<file path="src/rtl/ro_multich_freq_meter_if.sv">
// Result handshake of the multi-channel ring-oscillator frequency meter.
// The meter drives the master side; the UART/FSM layer consumes through the slave side.
interface ro_multich_freq_meter_if #(
  parameter int SUM_W = 19,
  parameter int CH_W  = 2
);
  logic             res_valid;
  logic             res_ready;
  logic [SUM_W-1:0] res_sum;
  logic [CH_W-1:0]  res_ch;
  logic             res_sat;

  modport master (output res_valid, res_sum, res_ch, res_sat, input res_ready);
  modport slave  (input res_valid, res_sum, res_ch, res_sat, output res_ready);
endinterface

</file>
<file path="src/rtl/ro_multich_freq_meter.sv">
// Scans masked ring-oscillator channels: settle, count 2**AVG_LOG2 windows of edges,
// and hand the summed count out on a valid/ready result port with backpressure.
module ro_multich_freq_meter #(
  parameter int NCH      = 4,
  parameter int CNT_W    = 16,
  parameter int WIN_W    = 16,
  parameter int AVG_LOG2 = 3,
  parameter int SETTLE   = 16
) (
  input  logic             clk,
  input  logic             reset,
  input  logic [NCH-1:0]   osc_in,
  output logic [NCH-1:0]   osc_en,
  input  logic [NCH-1:0]   ch_mask,
  input  logic [WIN_W-1:0] win_len,
  input  logic             start,
  input  logic             continuous,
  output logic             busy,
  ro_multich_freq_meter_if.master res
);

  localparam int SUM_W = CNT_W + AVG_LOG2;
  localparam int CH_W  = (NCH > 1) ? $clog2(NCH) : 1;
  localparam int IDX_W = (AVG_LOG2 > 0) ? AVG_LOG2 : 1;
  localparam int SET_W = (SETTLE > 1) ? $clog2(SETTLE) : 1;
  localparam int TMR_W = (WIN_W > SET_W) ? WIN_W : SET_W;

  localparam logic [IDX_W-1:0] IDX_LAST    = IDX_W'((1 << AVG_LOG2) - 1);
  localparam logic [TMR_W-1:0] SETTLE_LAST = TMR_W'(SETTLE - 1);

  typedef enum logic [2:0] {
    S_IDLE,
    S_SETTLE,
    S_COUNT,
    S_ACCUM,
    S_OUTPUT,
    S_NEXT
  } state_t;

  state_t             state_q, state_d;
  logic [CH_W-1:0]    ch_q, ch_d;
  logic [WIN_W-1:0]   win_m1_q, win_m1_d;
  logic [TMR_W-1:0]   tmr_q, tmr_d;
  logic [CNT_W-1:0]   cnt_q, cnt_d;
  logic               sat_q, sat_d;
  logic [IDX_W-1:0]   idx_q, idx_d;
  logic [SUM_W-1:0]   accum_q, accum_d;
  logic               res_valid_q, res_valid_d;
  logic [SUM_W-1:0]   res_sum_q, res_sum_d;
  logic [CH_W-1:0]    res_ch_q, res_ch_d;
  logic               res_sat_q, res_sat_d;
  logic [NCH-1:0]     osc_en_q, osc_en_d;

  logic [NCH-1:0]     sync1_q, sync2_q, sync3_q;
  logic [NCH-1:0]     rise;

  logic               low_found, nxt_found;
  logic [CH_W-1:0]    low_ch, nxt_ch;
  logic               enter_settle;
  logic [CH_W-1:0]    sel_ch;

  // Two flops resolve metastability, the third holds the previous level for edge detect.
  always_ff @(posedge clk or posedge reset) begin
    if (reset) begin
      sync1_q <= '0;
      sync2_q <= '0;
      sync3_q <= '0;
    end else begin
      // NOTE: non-blocking so every flop samples the pre-edge value of its source.
      sync1_q <= osc_in;
      sync2_q <= sync1_q;
      sync3_q <= sync2_q;
    end
  end

  assign rise = sync2_q & ~sync3_q;

  // Walking downward leaves the lowest qualifying bit as the final assignment.
  always_comb begin
    low_found = 1'b0;
    low_ch    = '0;
    nxt_found = 1'b0;
    nxt_ch    = '0;
    for (int i = NCH - 1; i >= 0; i--) begin
      if (ch_mask[i]) begin
        low_found = 1'b1;
        low_ch    = CH_W'(i);
        if (i > int'(ch_q)) begin
          nxt_found = 1'b1;
          nxt_ch    = CH_W'(i);
        end
      end
    end
  end

  always_comb begin
    // NOTE: every target gets a default first, so no path can infer a latch.
    state_d      = state_q;
    ch_d         = ch_q;
    win_m1_d     = win_m1_q;
    tmr_d        = tmr_q;
    cnt_d        = cnt_q;
    sat_d        = sat_q;
    idx_d        = idx_q;
    accum_d      = accum_q;
    res_valid_d  = res_valid_q;
    res_sum_d    = res_sum_q;
    res_ch_d     = res_ch_q;
    res_sat_d    = res_sat_q;
    enter_settle = 1'b0;
    sel_ch       = low_ch;
    osc_en_d     = '0;

    unique case (state_q)
      S_IDLE: begin
        if (start && low_found) enter_settle = 1'b1;
      end
      S_SETTLE: begin
        accum_d = '0;
        idx_d   = '0;
        cnt_d   = '0;
        sat_d   = 1'b0;
        if (tmr_q == '0) begin
          state_d = S_COUNT;
          tmr_d   = TMR_W'(win_m1_q);
        end else begin
          tmr_d = tmr_q - TMR_W'(1);
        end
      end
      S_COUNT: begin
        if (rise[ch_q]) begin
          if (&cnt_q) sat_d = 1'b1;
          else        cnt_d = cnt_q + CNT_W'(1);
        end
        if (tmr_q == '0) state_d = S_ACCUM;
        else             tmr_d   = tmr_q - TMR_W'(1);
      end
      S_ACCUM: begin
        accum_d = accum_q + SUM_W'(cnt_q);
        cnt_d   = '0;
        if (idx_q == IDX_LAST) begin
          state_d     = S_OUTPUT;
          res_valid_d = 1'b1;
          res_sum_d   = accum_q + SUM_W'(cnt_q);
          res_ch_d    = ch_q;
          res_sat_d   = sat_q;
        end else begin
          state_d = S_COUNT;
          idx_d   = idx_q + IDX_W'(1);
          tmr_d   = TMR_W'(win_m1_q);
        end
      end
      S_OUTPUT: begin
        if (res.res_ready) begin
          res_valid_d = 1'b0;
          state_d     = S_NEXT;
        end
      end
      S_NEXT: begin
        if (nxt_found) begin
          enter_settle = 1'b1;
          sel_ch       = nxt_ch;
        end else if (continuous && low_found) begin
          enter_settle = 1'b1;
        end else begin
          state_d = S_IDLE;
        end
      end
      default: state_d = S_IDLE;
    endcase

    // win_len is sampled once per channel; zero is stretched to a 1-cycle window.
    if (enter_settle) begin
      state_d  = S_SETTLE;
      ch_d     = sel_ch;
      tmr_d    = SETTLE_LAST;
      win_m1_d = (win_len == '0) ? '0 : win_len - WIN_W'(1);
    end

    if (state_d inside {S_SETTLE, S_COUNT, S_ACCUM}) osc_en_d = NCH'(1) << ch_d;
  end

  always_ff @(posedge clk or posedge reset) begin
    if (reset) begin
      state_q     <= S_IDLE;
      ch_q        <= '0;
      win_m1_q    <= '0;
      tmr_q       <= '0;
      cnt_q       <= '0;
      sat_q       <= 1'b0;
      idx_q       <= '0;
      accum_q     <= '0;
      res_valid_q <= 1'b0;
      res_sum_q   <= '0;
      res_ch_q    <= '0;
      res_sat_q   <= 1'b0;
      osc_en_q    <= '0;
    end else begin
      state_q     <= state_d;
      ch_q        <= ch_d;
      win_m1_q    <= win_m1_d;
      tmr_q       <= tmr_d;
      cnt_q       <= cnt_d;
      sat_q       <= sat_d;
      idx_q       <= idx_d;
      accum_q     <= accum_d;
      res_valid_q <= res_valid_d;
      res_sum_q   <= res_sum_d;
      res_ch_q    <= res_ch_d;
      res_sat_q   <= res_sat_d;
      osc_en_q    <= osc_en_d;
    end
  end

  assign osc_en        = osc_en_q;
  assign busy          = (state_q != S_IDLE);
  assign res.res_valid = res_valid_q;
  assign res.res_sum   = res_sum_q;
  assign res.res_ch    = res_ch_q;
  assign res.res_sat   = res_sat_q;

endmodule

</file>
<file path="src/flat_wrapper.sv">
// flat-port wrapper written by rule: the top's interface ports become plain ports
module ro_multich_freq_meter_flat 
#(
  parameter int NCH      = 4,
  parameter int CNT_W    = 16,
  parameter int WIN_W    = 16,
  parameter int AVG_LOG2 = 3,
  parameter int SETTLE   = 16
)
  (clk, reset, osc_in, osc_en, ch_mask, win_len, start, continuous, busy, res_res_valid, res_res_sum, res_res_ch, res_res_sat, res_res_ready);
  ro_multich_freq_meter_if #(.SUM_W(19), .CH_W(2)) res_i ();
  input  logic clk;
  input  logic reset;
  input  logic [NCH-1:0] osc_in;
  output logic [NCH-1:0] osc_en;
  input  logic [NCH-1:0] ch_mask;
  input  logic [WIN_W-1:0] win_len;
  input  logic start;
  input  logic continuous;
  output logic busy;
  output wire logic [$bits(res_i.res_valid)-1:0] res_res_valid;
  output wire logic [$bits(res_i.res_sum)-1:0] res_res_sum;
  output wire logic [$bits(res_i.res_ch)-1:0] res_res_ch;
  output wire logic [$bits(res_i.res_sat)-1:0] res_res_sat;
  input wire logic [$bits(res_i.res_ready)-1:0] res_res_ready;
  assign res_res_valid = res_i.res_valid;
  assign res_res_sum = res_i.res_sum;
  assign res_res_ch = res_i.res_ch;
  assign res_res_sat = res_i.res_sat;
  assign res_i.res_ready = res_res_ready;
  ro_multich_freq_meter #(.NCH(NCH), .CNT_W(CNT_W), .WIN_W(WIN_W), .AVG_LOG2(AVG_LOG2), .SETTLE(SETTLE)) u_core (.clk(clk), .reset(reset), .osc_in(osc_in), .osc_en(osc_en), .ch_mask(ch_mask), .win_len(win_len), .start(start), .continuous(continuous), .busy(busy), .res(res_i));
endmodule
</file>
<file path="config.mk">
export PLATFORM = asap7
export DESIGN_NAME = ro_multich_freq_meter_flat
export DESIGN_NICKNAME = d
export VERILOG_FILES = /design/src/rtl/ro_multich_freq_meter_if.sv /design/src/rtl/ro_multich_freq_meter.sv /design/src/flat_wrapper.sv
export SDC_FILE = /design/constraint.sdc
export NUM_CORES = 1
export LEC_CHECK = 0
export BUFFER_PORTS_ARGS = -buffer_cell BUFx2_ASAP7_75t_R
export CORE_UTILIZATION = 60
export CORNER = TC
export DETAILED_ROUTE_END_ITERATION = 10
export PLACE_DENSITY = 0.86
export SLEW_MARGIN = 10
export SYNTH_ARGS = -nofsm -noshare
export SYNTH_HDL_FRONTEND = slang
export SYNTH_SLANG_ARGS = --single-unit
</file>
<file path="constraint.sdc">
# times in ps, capacitances in fF
create_clock -name clk -period 490 [get_ports clk]
set_clock_uncertainty 15 [all_clocks]
set_input_delay 73.5 -clock clk [delete_from_list [all_inputs] [get_ports clk]]
set_output_delay 73.5 -clock clk [all_outputs]
set_load 1 [all_outputs]
</file>
---- After elaboration in Yosys (flattened, before gate mapping) ----
Index checks and enable logic that the tools add are counted.
storage, ports and cells
  register bits ........................... 115
  word-level logic and storage cells ...... 121
  bits in writable memories ............... 0
  memory bits (read-only) ................. 0
  bits in latches ......................... 0
  memories ................................ 0
  bits of input ports ..................... 29
cells by class
  reduce and logical (&&, ||, !) cells .... 20
  mux-type cells .......................... 56
  add/subtract/negate cells ............... 5
  bitwise operators ....................... 2
  equality and inequality tests ........... 17
  divide/modulo/power cells ............... 0
  $mul .................................... 0
  order comparisons ....................... 4
  shift operators ......................... 1
operator list
  cell                   number
  $mux 16                7
  $pmux 16 s3            1
  $pmux 19 s2            1
  $logic_not 16->1       2
  $pmux 16 s2            1
  $sub 16x1->16 const B  2
  $mux 2                 13
  $mux 3                 8
  $add 19x16->19         1
  $mux 1                 18
  $pmux 3 s6             1
  $add 16x1->16 const B  1
  $reduce_and 16->1      1
  $eq 3x2->1 const B     4
  $reduce_and 3->1       4
  $eq 3x3->1 const B     3
  $reduce_bool 2->1      4
  $eq 3x1->1 const B     2
  $ne 2x1->1 const B     3
  $ne 2x2->1 const B     3
  $ne 3x2->1 const B     2
  $pmux 1 s2             3
  $pmux 3 s2             1
  $reduce_bool 3->1      2
  other kinds (14)       17

---- Depth between registers and ports, before layout ----
Gate-level depths: netlist of run 1.
  word-level depth ........................ 13
  gate-level depth with buffers ........... 10
  gate-level depth less buffers ........... 9

---- Least setup slack after synthesis of run 1 ----
No wires, ideal clock.
  kind .................................... input-to-reg
  start point ............................. input win_len[4]
  end point ............................... register u_core.win_m1_q[11]
  stages .................................. 8
  path buffers ............................ 1
  arrival time ............................ 366.1 ps
  slack ................................... 100.5 ps
  cell sequence ........................... OR5x1 > OR5x1 > OR3x1 > OR4x1 > NOR3x1 > BUFx6f > OR3x1 > OAI21x1
on the way
  longest elaborated chain between the ends .. 2
RTL lines
  what                                               RTL line                      text
  start, declared                                    flat_wrapper.sv:17            input logic [WIN_W-1:0] win_len;
  $sub 16x1->16 or $logic_not 16->1 (tied branches)  ro_multich_freq_meter.sv:177  win_m1_d = (win_len == '0) ? '0 : win_len - WIN_W'(1);
  $mux 16 (*)                                        ro_multich_freq_meter.sv:177
  end signal, assigned                               ro_multich_freq_meter.sv:201  win_m1_q <= win_m1_d;
  end, declared                                      ro_multich_freq_meter.sv:42   logic [WIN_W-1:0] win_m1_q, win_m1_d;
Mark *: on every way between the ends. The rest lies on a longest branch, timed or not.
A chain may end at the register's enable or synchronous reset.

---- Worst setup path in the final report of run 1 ----
  start point ............................. register u_core.tmr_q[0]
  end point ............................... register u_core.tmr_q[5]
on the way
  longest elaborated chain between the ends .. 4
RTL lines
  what                                               RTL line                                                    text
  start, declared                                    ro_multich_freq_meter.sv:43                                 logic [TMR_W-1:0] tmr_q, tmr_d;
  start signal, assigned                             ro_multich_freq_meter.sv:202                                tmr_q <= tmr_d;
  $sub 16x1->16 or $logic_not 16->1 (tied branches)  -
  $mux 16 (on tied branches)                         ro_multich_freq_meter.sv:135, ro_multich_freq_meter.sv:123
  $pmux 16 s3                                        ro_multich_freq_meter.sv:114                                unique case (state_q)
  $mux 16                                            ro_multich_freq_meter.sv:173                                if (enter_settle) begin
Several ways; a longest one is shown, not always the timed one. The select of a mux whose other input is x is not followed.

==> results of run 1 <==
-- power groups by stage --
stage	clock network [mW]	registers, mW	logic (mW)
after floorplan	0	0.299	0.290
after global placement	0	0.309	0.312
after detailed placement	0	0.309	0.315
after CTS	0.305	0.306	0.317
after global routing	0.315	0.309	0.335
final	0.303	0.306	0.319
-- timing repair --
| action | 4_1_cts | 5_1_grt |
|---|---|---|
| hold buffers | 8 | 0 |
| hold endpoints to repair | 4 | 0 |
| setup buffers | 0 | 0 |
| gates resized for setup | 0 | 0 |
-- routing by layer --
metal	vias to the layer above	track usage	wire length [µm]
M1	2730	-	-
M2	3999	0.2296	649
M3	457	0.2092	942
M4	36	0.02720	204
M5	0	0.02272	31
M6	0	0	0
M7	-	0	0
-- critical path, stage by stage (launching register included) --
cell	delay, ps
DFFASRHQNx1	82
AND4x1	60
AND5x1	70
AOI21x1	42
NAND2x1	87
AOI21x1	23
OA21x2	30
AO21x1	22
-- cell families after synthesis --
family	after synthesis	share of synthesized area
compound gates	217	0.2377
simple gates	206	0.1838
buf+inv	140	0.07356
flops	115	0.4214
xor+xnor	45	0.06976
fa+ha+maj	10	0.01339
other cells	1	0.0004228
-- sequential cells by signal (all words and copies together), names as in the netlist, 2 cells and up --
name	flops
u_core.accum_q	19
u_core.tmr_q	16
u_core.res.res_sum	19
u_core.osc_en	4
u_core.ch_q	2
u_core.win_m1_q	16
u_core.res.res_ch	2
u_core.sync1_q	4
u_core.cnt_q	16
u_core.idx_q	3
u_core.state_q	3
u_core.sync2_q	4
u_core.sync3_q	4
-- area by class of cell --
class	instances	share of cell area
Clock buffer	21	0.03421
Clock inverter	11	0.007630
Inverter	96	0.03569
Multi-Input combinational cell	478	0.4407
Sequential cell	115	0.3680
Tap cell	96	0.02363
Tie cell	115	0.04246
Timing Repair Buffer	74	0.04775
-- layout by cell type (no fill, tap or decap), types with 2 or more instances in the layout --
cell         netlist  layout
AO22x1             8       8
AOI211x1           2       2
OA22x2             5       5
BUFx3              4       9
INVx5              0       2
OR4x1              9       9
AO32x1            16      16
AND3x1            31      31
XOR2x2            26      26
MAJx2              9       9
OR2x2             24      24
TIEHIx1            1     115
DFFASRHQNx1      115     115
NOR2x1            25      25
OA211x2           15      15
OR3x1             36      36
INVx1             96      95
AND2x2            32      32
OA21x2            35      35
AO21x1            44      44
AND4x1             7       7
OAI21x1           47      47
AO221x1            5       5
BUFx10             0      20
INVx4              0       3
OAI22x1           13      13
AND5x1             5       5
XNOR2x2           19      19
NOR3x1             5       5
OR5x1              3       3
NAND2x1           26      26
INVx3              0       7
BUFx2             38      65
AOI22x1            4       4
AOI21x1           22      22
-- stage by stage --
stage                     instance area, µm²  hold WS, ps
after global routing                   118.5        3.001
after detailed placement               112.9        32.49
after floorplan                        108.4        31.63
final                                  118.5        5.940
after CTS                              118.5        3.147
after global placement                 112.9        31.70
-- worst paths after layout --
check / startpoint / end / slack, ps / cells after the start
max: u_core.tmr_q[0] / u_core.tmr_q[5] / 48 / 7
min: win_len[0] / u_core.win_m1_q[0] / 6 / 3
max reg2reg: u_core.tmr_q[0] / u_core.tmr_q[5] / 48 / 7
min reg2reg: u_core.sync1_q[1] / u_core.sync2_q[1] / 28 / 1
max in group asynchronous: reset / u_core.sync2_q[2] / 324 / 3
min in group asynchronous: reset / u_core.res.res_sum[16] / 10 / 2
==> impl_metrics.env, run 1 <==
export IMPL_power_mw=0.9281
export IMPL_routedWlPerCell_um=1.816
export IMPL_fmax_mhz=2262
export IMPL_clockRootBuffer="BUFx4"
export IMPL_clock_latency_ps=82
export IMPL_grt_max_degree=65
export IMPL_synth_cells=734
export IMPL_drt_iter0_drc=154
export IMPL_finalSetupViolCount=0
export IMPL_fin_crit_ps=442.2
export IMPL_cp_arrival_ps=501
export IMPL_intPower_mw=0.5713
export IMPL_synth_top_area_frac=0.4214
export IMPL_drc=0
export IMPL_clock_sinks=115
export IMPL_worst_slack_ps=47.84
export IMPL_cap_violations=0
export IMPL_vdd_drop_max_mv=3.351
export IMPL_critPathLaunchType="flip-flop"
export IMPL_fin_nets=927
export IMPL_switching_share=0.3843
export IMPL_start_util=0.6109
export IMPL_dpl_worst_slack_ps=51.43
export IMPL_grt_pass1_vias=6468
export IMPL_leakage_nw=92.27
export IMPL_vias=7222
export IMPL_grt_overflow=0
export IMPL_post_route_util=0.6996
export IMPL_synth_area_per_cell_um2=0.1410
export IMPL_final_cell_count_no_fill=1006
export IMPL_yosys_cell_count_top_type="DFFASRHQNx1"
export IMPL_combPwrFrac=0.344
export IMPL_clkTransAtPathRegs_ps=14
export IMPL_pwr_share_clk=0.327
export IMPL_synth_area_um2=103.5
export IMPL_nFillCells=832
export IMPL_critPathCaptureType="flip-flop"
export IMPL_relSlewSlack=0.3813
export IMPL_seq_area_um2=43.59
export IMPL_ys_seq_area_frac=0.4214
export IMPL_ys_async_sr_fraction=1.000
export IMPL_yosys_most_used_dff="DFFASRHQNx1"
export IMPL_cts_made_buffers=17
export IMPL_die_area_um2=228.9
export IMPL_cp_max_fo=13
export IMPL_drtPass1Iterations=4
export IMPL_yosys_cell_types_count=37
export IMPL_pwr_share_seq=0.329
export IMPL_yosys_top_cells_area="DFFASRHQNx1 42%, OAI21x1 5.3%, INVx1 4.1%"
export IMPL_core_area_um2=169.4
export IMPL_place_gp_congestion=0.5576
export IMPL_power_density_nw_per_um2=7834
export IMPL_cts_htree_levels=4
export IMPL_dieHeight_um=15.13
export IMPL_routed_wl_um=1827
export IMPL_hold_viol=0
export IMPL_numPlacedInstances=966
export IMPL_cts_max_path_buffers=2
export IMPL_synthTopCellsByCount="115 x DFFASRHQNx1, 96 x INVx1, 47 x OAI21x1, 44 x AO21x1, 38 x BUFx2"
export IMPL_status="completed"
export IMPL_worst_slew_pin_slew_ps=198.0
export IMPL_synth_warnings=1
export IMPL_ios=57
export IMPL_rsz0062_at_grt="no"
export IMPL_die_w_um=15.13
export IMPL_drtAntennaViolNets=0
export IMPL_hpwl_um=1297
export IMPL_vias_per_cell=7.179
export IMPL_rows=48
export IMPL_diodes=0
export IMPL_p_sw_mw=0.3567
export IMPL_crit_required_ps=549
export IMPL_synth_largest_area_cell="DFFASRHQNx1"
export IMPL_hp_class="input port to flip-flop"
export IMPL_cts_tree="built"
export IMPL_slew_violations=0
export IMPL_multi_input_area_um2=52.21
export IMPL_drive_gt1_frac=0.3022
export IMPL_critical_path_class="flip-flop to flip-flop"
export IMPL_ys_ff_latch=115
export IMPL_track_usage=0.1003
export IMPL_tns_ps=0
export IMPL_grt_pass1_wl_um=3014
export IMPL_syn_to_final_growth_pct=14.51
export IMPL_post_route_period_util=0.9024
export IMPL_portBuffers=56
(Power assumes the default switching activity.)
==> inputs of run 2 (changes only) <==
ABC_AREA = 1   (was default)
CTS_BUF_LIST = BUFx4_ASAP7_75t_R   (was default)
SETUP_SLACK_MARGIN = 5.0   (was default)
==> impl_metrics.env, run 2 <==
export IMPL_post_route_util=0.6909
export IMPL_yosys_cell_count_top_type="INVx1"
export IMPL_yosys_top_cells_area="DFFASRHQNx1 39%, NAND2x1 8.4%, OAI21x1 8.1%"
export IMPL_hp_class="input port to flip-flop"
export IMPL_drt_iter0_drc=126
export IMPL_vias_per_cell=6.409
export IMPL_synth_area_um2=111.0
export IMPL_fmax_mhz=2268
export IMPL_dpl_worst_slack_ps=52.76
export IMPL_fin_crit_ps=441.0
export IMPL_holdPathStages=3
export IMPL_clkTransAtPathRegs_ps=25
export IMPL_finalSetupViolCount=0
export IMPL_dieHeight_um=15.60
export IMPL_synthTopCellsByCount="127 x INVx1, 115 x DFFASRHQNx1, 106 x NAND2x1, 83 x NOR2x1, 77 x OAI21x1"
export IMPL_fin_nets=1049
export IMPL_power_density_nw_per_um2=6682
export IMPL_syn_to_final_growth_pct=13.85
export IMPL_ios=57
export IMPL_yosys_cell_types_count=37
export IMPL_routed_wl_um=1783
export IMPL_nFillCells=963
export IMPL_r2r_end="u_core.osc_en[1]"
export IMPL_cts_max_path_buffers=2
export IMPL_track_usage=0.09380
export IMPL_drc=0
export IMPL_cap_violations=0
export IMPL_clock_sinks=115
export IMPL_synth_area_per_cell_um2=0.1327
export IMPL_tns_ps=0
export IMPL_critPathCaptureType="flip-flop"
export IMPL_cts_setup_buffers=0
export IMPL_rr_startpoint="u_core.state_q[2]"
export IMPL_fin_area_um2=126.4
export IMPL_drive_gt1_frac=0.2355
export IMPL_worst_slack_ps=49.03
export IMPL_cts_made_buffers=17
export IMPL_die_area_um2=243.5
export IMPL_crit_required_ps=533
export IMPL_worstHoldStart="osc_in[0]"
export IMPL_vias=7255
export IMPL_rows=50
export IMPL_yosys_most_used_dff="DFFASRHQNx1"
export IMPL_slew_violations=0
export IMPL_routedWlPerCell_um=1.575
export IMPL_synth_top_area_frac=0.3926
export IMPL_hold_end="u_core.sync1_q[0]"
export IMPL_grt_pass1_wl_um=3056
export IMPL_drtPass1Iterations=4
export IMPL_clockRootBuffer="BUFx4"
export IMPL_ys_seq_area_frac=0.3926
export IMPL_cp_arrival_ps=484
export IMPL_place_area_um2=121.6
export IMPL_synth_warnings=1
export IMPL_cts_tree="built"
export IMPL_leakage_nw=92.90
export IMPL_final_cell_mix="126 x INVx1, 115 x DFFASRHQNx1, 115 x TIEHIx1, 106 x NAND2x1, 83 x NOR2x1"
export IMPL_multi_input_area_um2=59.21
export IMPL_rsz0062_at_grt="no"
export IMPL_synth_cells=837
export IMPL_final_cell_count_no_fill=1132
export IMPL_clock_latency_ps=77
export IMPL_synth_largest_area_cell="DFFASRHQNx1"
export IMPL_grt_max_degree=83
export IMPL_place_gp_congestion=0.5795
export IMPL_final_common_cell="INVx1"
export IMPL_diodes=0
export IMPL_vdd_drop_max_mv=2.443
export IMPL_grt_pass1_vias=6925
export IMPL_grt_overflow=0
export IMPL_start_util=0.6069
export IMPL_numPlacedInstances=1090
export IMPL_portBuffers=56
export IMPL_die_w_um=15.60
export IMPL_cts_htree_levels=4
export IMPL_ys_async_sr_fraction=1.000
export IMPL_worst_r2r_cell_count=9
export IMPL_holdWs_ps=12.31
export IMPL_hold_viol=0
export IMPL_relSlewSlack=0.4534
export IMPL_seq_area_um2=43.59
export IMPL_post_route_period_util=0.8999
export IMPL_status="completed"
export IMPL_ys_ff_latch=115
export IMPL_hpwl_um=1336
export IMPL_core_area_um2=183.0
export IMPL_power_mw=0.8448
export IMPL_critical_path_class="flip-flop to flip-flop"
export IMPL_critPathLaunchType="flip-flop"
export IMPL_worst_slew_pin_slew_ps=174.9
export IMPL_drtAntennaViolNets=0
export IMPL_r2r_setup_slack_ps=49
export IMPL_cp_max_fo=19
-- run 2: cell types whose count changed after synthesis, sizes merged, moves of 18 or more --
| cell | change |
|---|---|
| OR3 | -25 |
| BUF | -18 |
| AO21 | +25 |
| NAND2 | +86 |
| OAI21 | +30 |
| INV | +35 |
| NOR2 | +65 |
| OA21 | -19 |
-- run 2: metal layers --
metal | up-vias | wire, µm | track usage | share of wire
M7 | - | 0 | 0 | 0
M6 | 0 | 0 | 0 | 0
M5 | 0 | 42 | 0.02728 | 0.024
M4 | 42 | 145 | 0.02608 | 0.081
M3 | 338 | 935 | 0.1994 | 0.52
M2 | 3981 | 659 | 0.2051 | 0.37
M1 | 2894 | - | - | -
-- run 2: worst max-delay path by stage --
stage,start,endpoint,depth (start not counted)
2_1_floorplan,reset,u_core.accum_q[0],1
3_3_place_gp,u_core.state_q[2],u_core.osc_en[3],9
3_5_place_dp,u_core.state_q[2],u_core.osc_en[1],9
4_1_cts,u_core.state_q[2],u_core.osc_en[1],9
5_1_grt,u_core.state_q[2],u_core.osc_en[0],9
6_report,u_core.state_q[2],u_core.osc_en[1],9
-- run 2: area by class of cell --
type	count	share of cell area
multi-input cells	564	0.4683
flip-flops and latches	115	0.3448
inverters	131	0.04648
repair buffers	75	0.04532
tie cells	115	0.03979
well taps	100	0.02307
clock inverters	15	0.01845
clock buffers	17	0.01372
-- run 2: cell families after synthesis --
family                   count (synthesis)  synth area share
AND/OR/NAND/NOR                        310            0.2671
flip-flops                             115            0.3926
AO/OA/AOI/OAI                          213            0.2065
adder cells (fa/ha/maj)                  1          0.001838
XOR/XNOR                                40           0.05777
buffers and inverters                  157           0.07379
other                                    1         0.0003939
-- run 2: power breakdown --
group,internal [mW],total [mW],switching (mW)
clock network,0.0801,0.210,0.130
registers,0.267,0.305,0.0383
logic,0.138,0.330,0.192
total,0.485,0.845,0.360
-- run 2: worst max-delay path, stage by stage (launching register included) --
cell and delay [ps]:
DFFASRHQNx1 107, INVx1 41, OR3x1 41, NOR2x1 14
OAI21x1 16, NAND3x2 55, INVx5 38, NAND2x1 37
NOR2x1 35, NOR2x1 17
-- run 2: what timing repair did --
action | in CTS | in global routing
hold buffers | 9 | 0
gates resized for setup | 0 | 0
hold endpoints to repair | 15 | 0
==> inputs of run 3 (changes only) <==
CELL_PAD_IN_SITES_DETAIL_PLACEMENT = 0   (was default)
CELL_PAD_IN_SITES_GLOBAL_PLACEMENT = 1   (was default)
CORE_UTILIZATION = 50   (was 60)
PLACE_DENSITY = 0.88   (was 0.86)
==> impl_metrics.env, run 3 (synthesis results as in run 2) <==
export IMPL_vdd_drop_max_mv=2.529
export IMPL_die_area_um2=285.7
export IMPL_dieHeight_um=16.90
export IMPL_grt_pass1_wl_um=3169
export IMPL_place_gp_congestion=0.5750
export IMPL_rsz0062_at_grt="no"
export IMPL_grt_max_degree=65
export IMPL_crit_path_cell_trace="INVx1 > OR3x1 > NOR2x1 > OAI21x1 > NAND3x2 > INVx5 > NAND2x1 > NOR2x1 > NOR2x1"
export IMPL_worst_path_max_delay_cell="DFFASRHQNx1"
export IMPL_worst_slew_pin_slew_ps=220.8
export IMPL_crit_top_cell="NOR2x1"
export IMPL_cts_max_path_buffers=2
export IMPL_leakage_nw=92.61
export IMPL_p_sw_mw=0.3503
export IMPL_cts_tree="built"
export IMPL_critPathCaptureType="flip-flop"
export IMPL_cpLargestDelayFamily="simple AND/OR/NAND/NOR gates"
export IMPL_holdPathStages=3
export IMPL_nFillCells=1258
export IMPL_track_usage=0.08366
export IMPL_critPathLaunchType="flip-flop"
export IMPL_tns_ps=0
export IMPL_final_common_cell="INVx1"
export IMPL_slew_violations=0
export IMPL_intPower_mw=0.4825
export IMPL_cp_arrival_ps=447
export IMPL_clock_latency_ps=75
export IMPL_ios=57
export IMPL_grt_pass1_vias=7014
export IMPL_hold_viol=0
export IMPL_die_w_um=16.90
export IMPL_portBuffers=56
export IMPL_pwr_share_seq=0.366
export IMPL_core_area_um2=216.5
export IMPL_postCtsHoldBufs=8
export IMPL_drc=0
export IMPL_worst_path_buf_inv=2
export IMPL_syn_to_final_growth_pct=13.54
export IMPL_post_route_period_util=0.8282
export IMPL_fin_nets=1050
export IMPL_cap_violations=0
export IMPL_status="completed"
export IMPL_cts_htree_levels=4
export IMPL_crit_required_ps=531
export IMPL_drt_iter0_drc=127
export IMPL_routedWlPerCell_um=1.599
export IMPL_hpwl_um=1386
export IMPL_drive_gt1_frac=0.2355
export IMPL_cp_max_fo=19
export IMPL_relSlewSlack=0.3102
export IMPL_clock_sinks=115
export IMPL_critical_path_class="flip-flop to flip-flop"
export IMPL_pwr_share_clk=0.238
export IMPL_clkTransAtPathRegs_ps=26
export IMPL_path_depth=9
export IMPL_worst_r2r_cell_count=9
export IMPL_clockRootBuffer="BUFx4"
export IMPL_switching_share=0.4206
export IMPL_routed_wl_um=1823
export IMPL_hp_class="input port to flip-flop"
export IMPL_combPwrFrac=0.396
export IMPL_cts_resized=0
export IMPL_cts_setup_buffers=0
export IMPL_cts_made_buffers=17
export IMPL_vias_per_cell=6.319
export IMPL_finalSetupViolCount=0
export IMPL_rows=54
export IMPL_fmax_mhz=2464
export IMPL_diodes=0
export IMPL_holdWs_ps=14.30
export IMPL_drtAntennaViolNets=0
export IMPL_vias=7204
export IMPL_final_cell_mix="126 x INVx1, 115 x DFFASRHQNx1, 115 x TIEHIx1, 106 x NAND2x1, 83 x NOR2x1"
export IMPL_fin_crit_ps=405.8
export IMPL_power_density_nw_per_um2=6607
export IMPL_grt_overflow=0
export IMPL_start_util=0.5129
export IMPL_critPathMaxStageDelay_ps=103
export IMPL_drtPass1Iterations=4
[run 3: cell count changes in the layout (fill, tap and decap cells not counted), sizes merged]
cell | previous run | this run
CKINVDC | 4 | 2
BUF | 92 | 93
INV | 142 | 143
[run 3: power groups by stage]
stage / clock [mW] / sequential (mW) / combinational (mW)
finish: 0.198 / 0.305 / 0.330
global route: 0.211 / 0.309 / 0.348
CTS: 0.201 / 0.306 / 0.331
detailed placement: 0 / 0.311 / 0.329
global placement: 0 / 0.311 / 0.327
floorplan: 0 / 0.307 / 0.298
[run 3: final timing paths]
path,from,end,slack [ps]
min,osc_in[2],u_core.sync1_q[2],14
max in group asynchronous,reset,u_core.accum_q[17],313
min reg2reg,u_core.sync2_q[2],u_core.sync3_q[2],29
min in group asynchronous,reset,u_core.sync1_q[3],14
max,u_core.state_q[2],u_core.osc_en[1],84
max reg2reg,u_core.state_q[2],u_core.osc_en[1],84
[run 3: layout make-up]
| type | instances | area, µm² | share of cell area |
|---|---|---|---|
| flip-flops and latches | 115 | 43.59 | 0.3458 |
| clock buffers | 17 | 1.735 | 0.01376 |
| repair buffers | 76 | 5.774 | 0.04580 |
| tie cells | 115 | 5.030 | 0.03990 |
| inverters | 131 | 5.876 | 0.04661 |
| multi-input cells | 564 | 59.21 | 0.4696 |
| clock inverters | 14 | 1.706 | 0.01353 |
| well taps | 108 | 3.149 | 0.02498 |
[run 3: metal layers]
metal,wire length (µm),GRT usage,part of all wire,vias to the layer above
M4,125,0.02346,0.069,43
M5,37,0.01958,0.020,0
M1,-,-,-,2896
M2,709,0.1845,0.39,4005
M6,0,0,0,0
M3,952,0.1790,0.52,260
M7,0,0,0,-
[run 3: per-stage QoR]
step	util	power, mW	cells	area [µm²]	setup WS, ps
after floorplan	-	0.6048	951	116.0	93.75
after global placement	0.5637	0.6381	1101	122.0	93.32
after detailed placement	0.5637	0.6406	1101	122.0	86.43
after CTS	0.5823	0.8381	1140	126.1	85.62
after global routing	0.5823	0.8677	1140	126.1	68.68
final	0.5823	0.8329	1140	126.1	84.17
[run 3: worst min-delay path: stages]
cell,delay (ps)
BUFx2,15
BUFx2,17
BUFx2,17
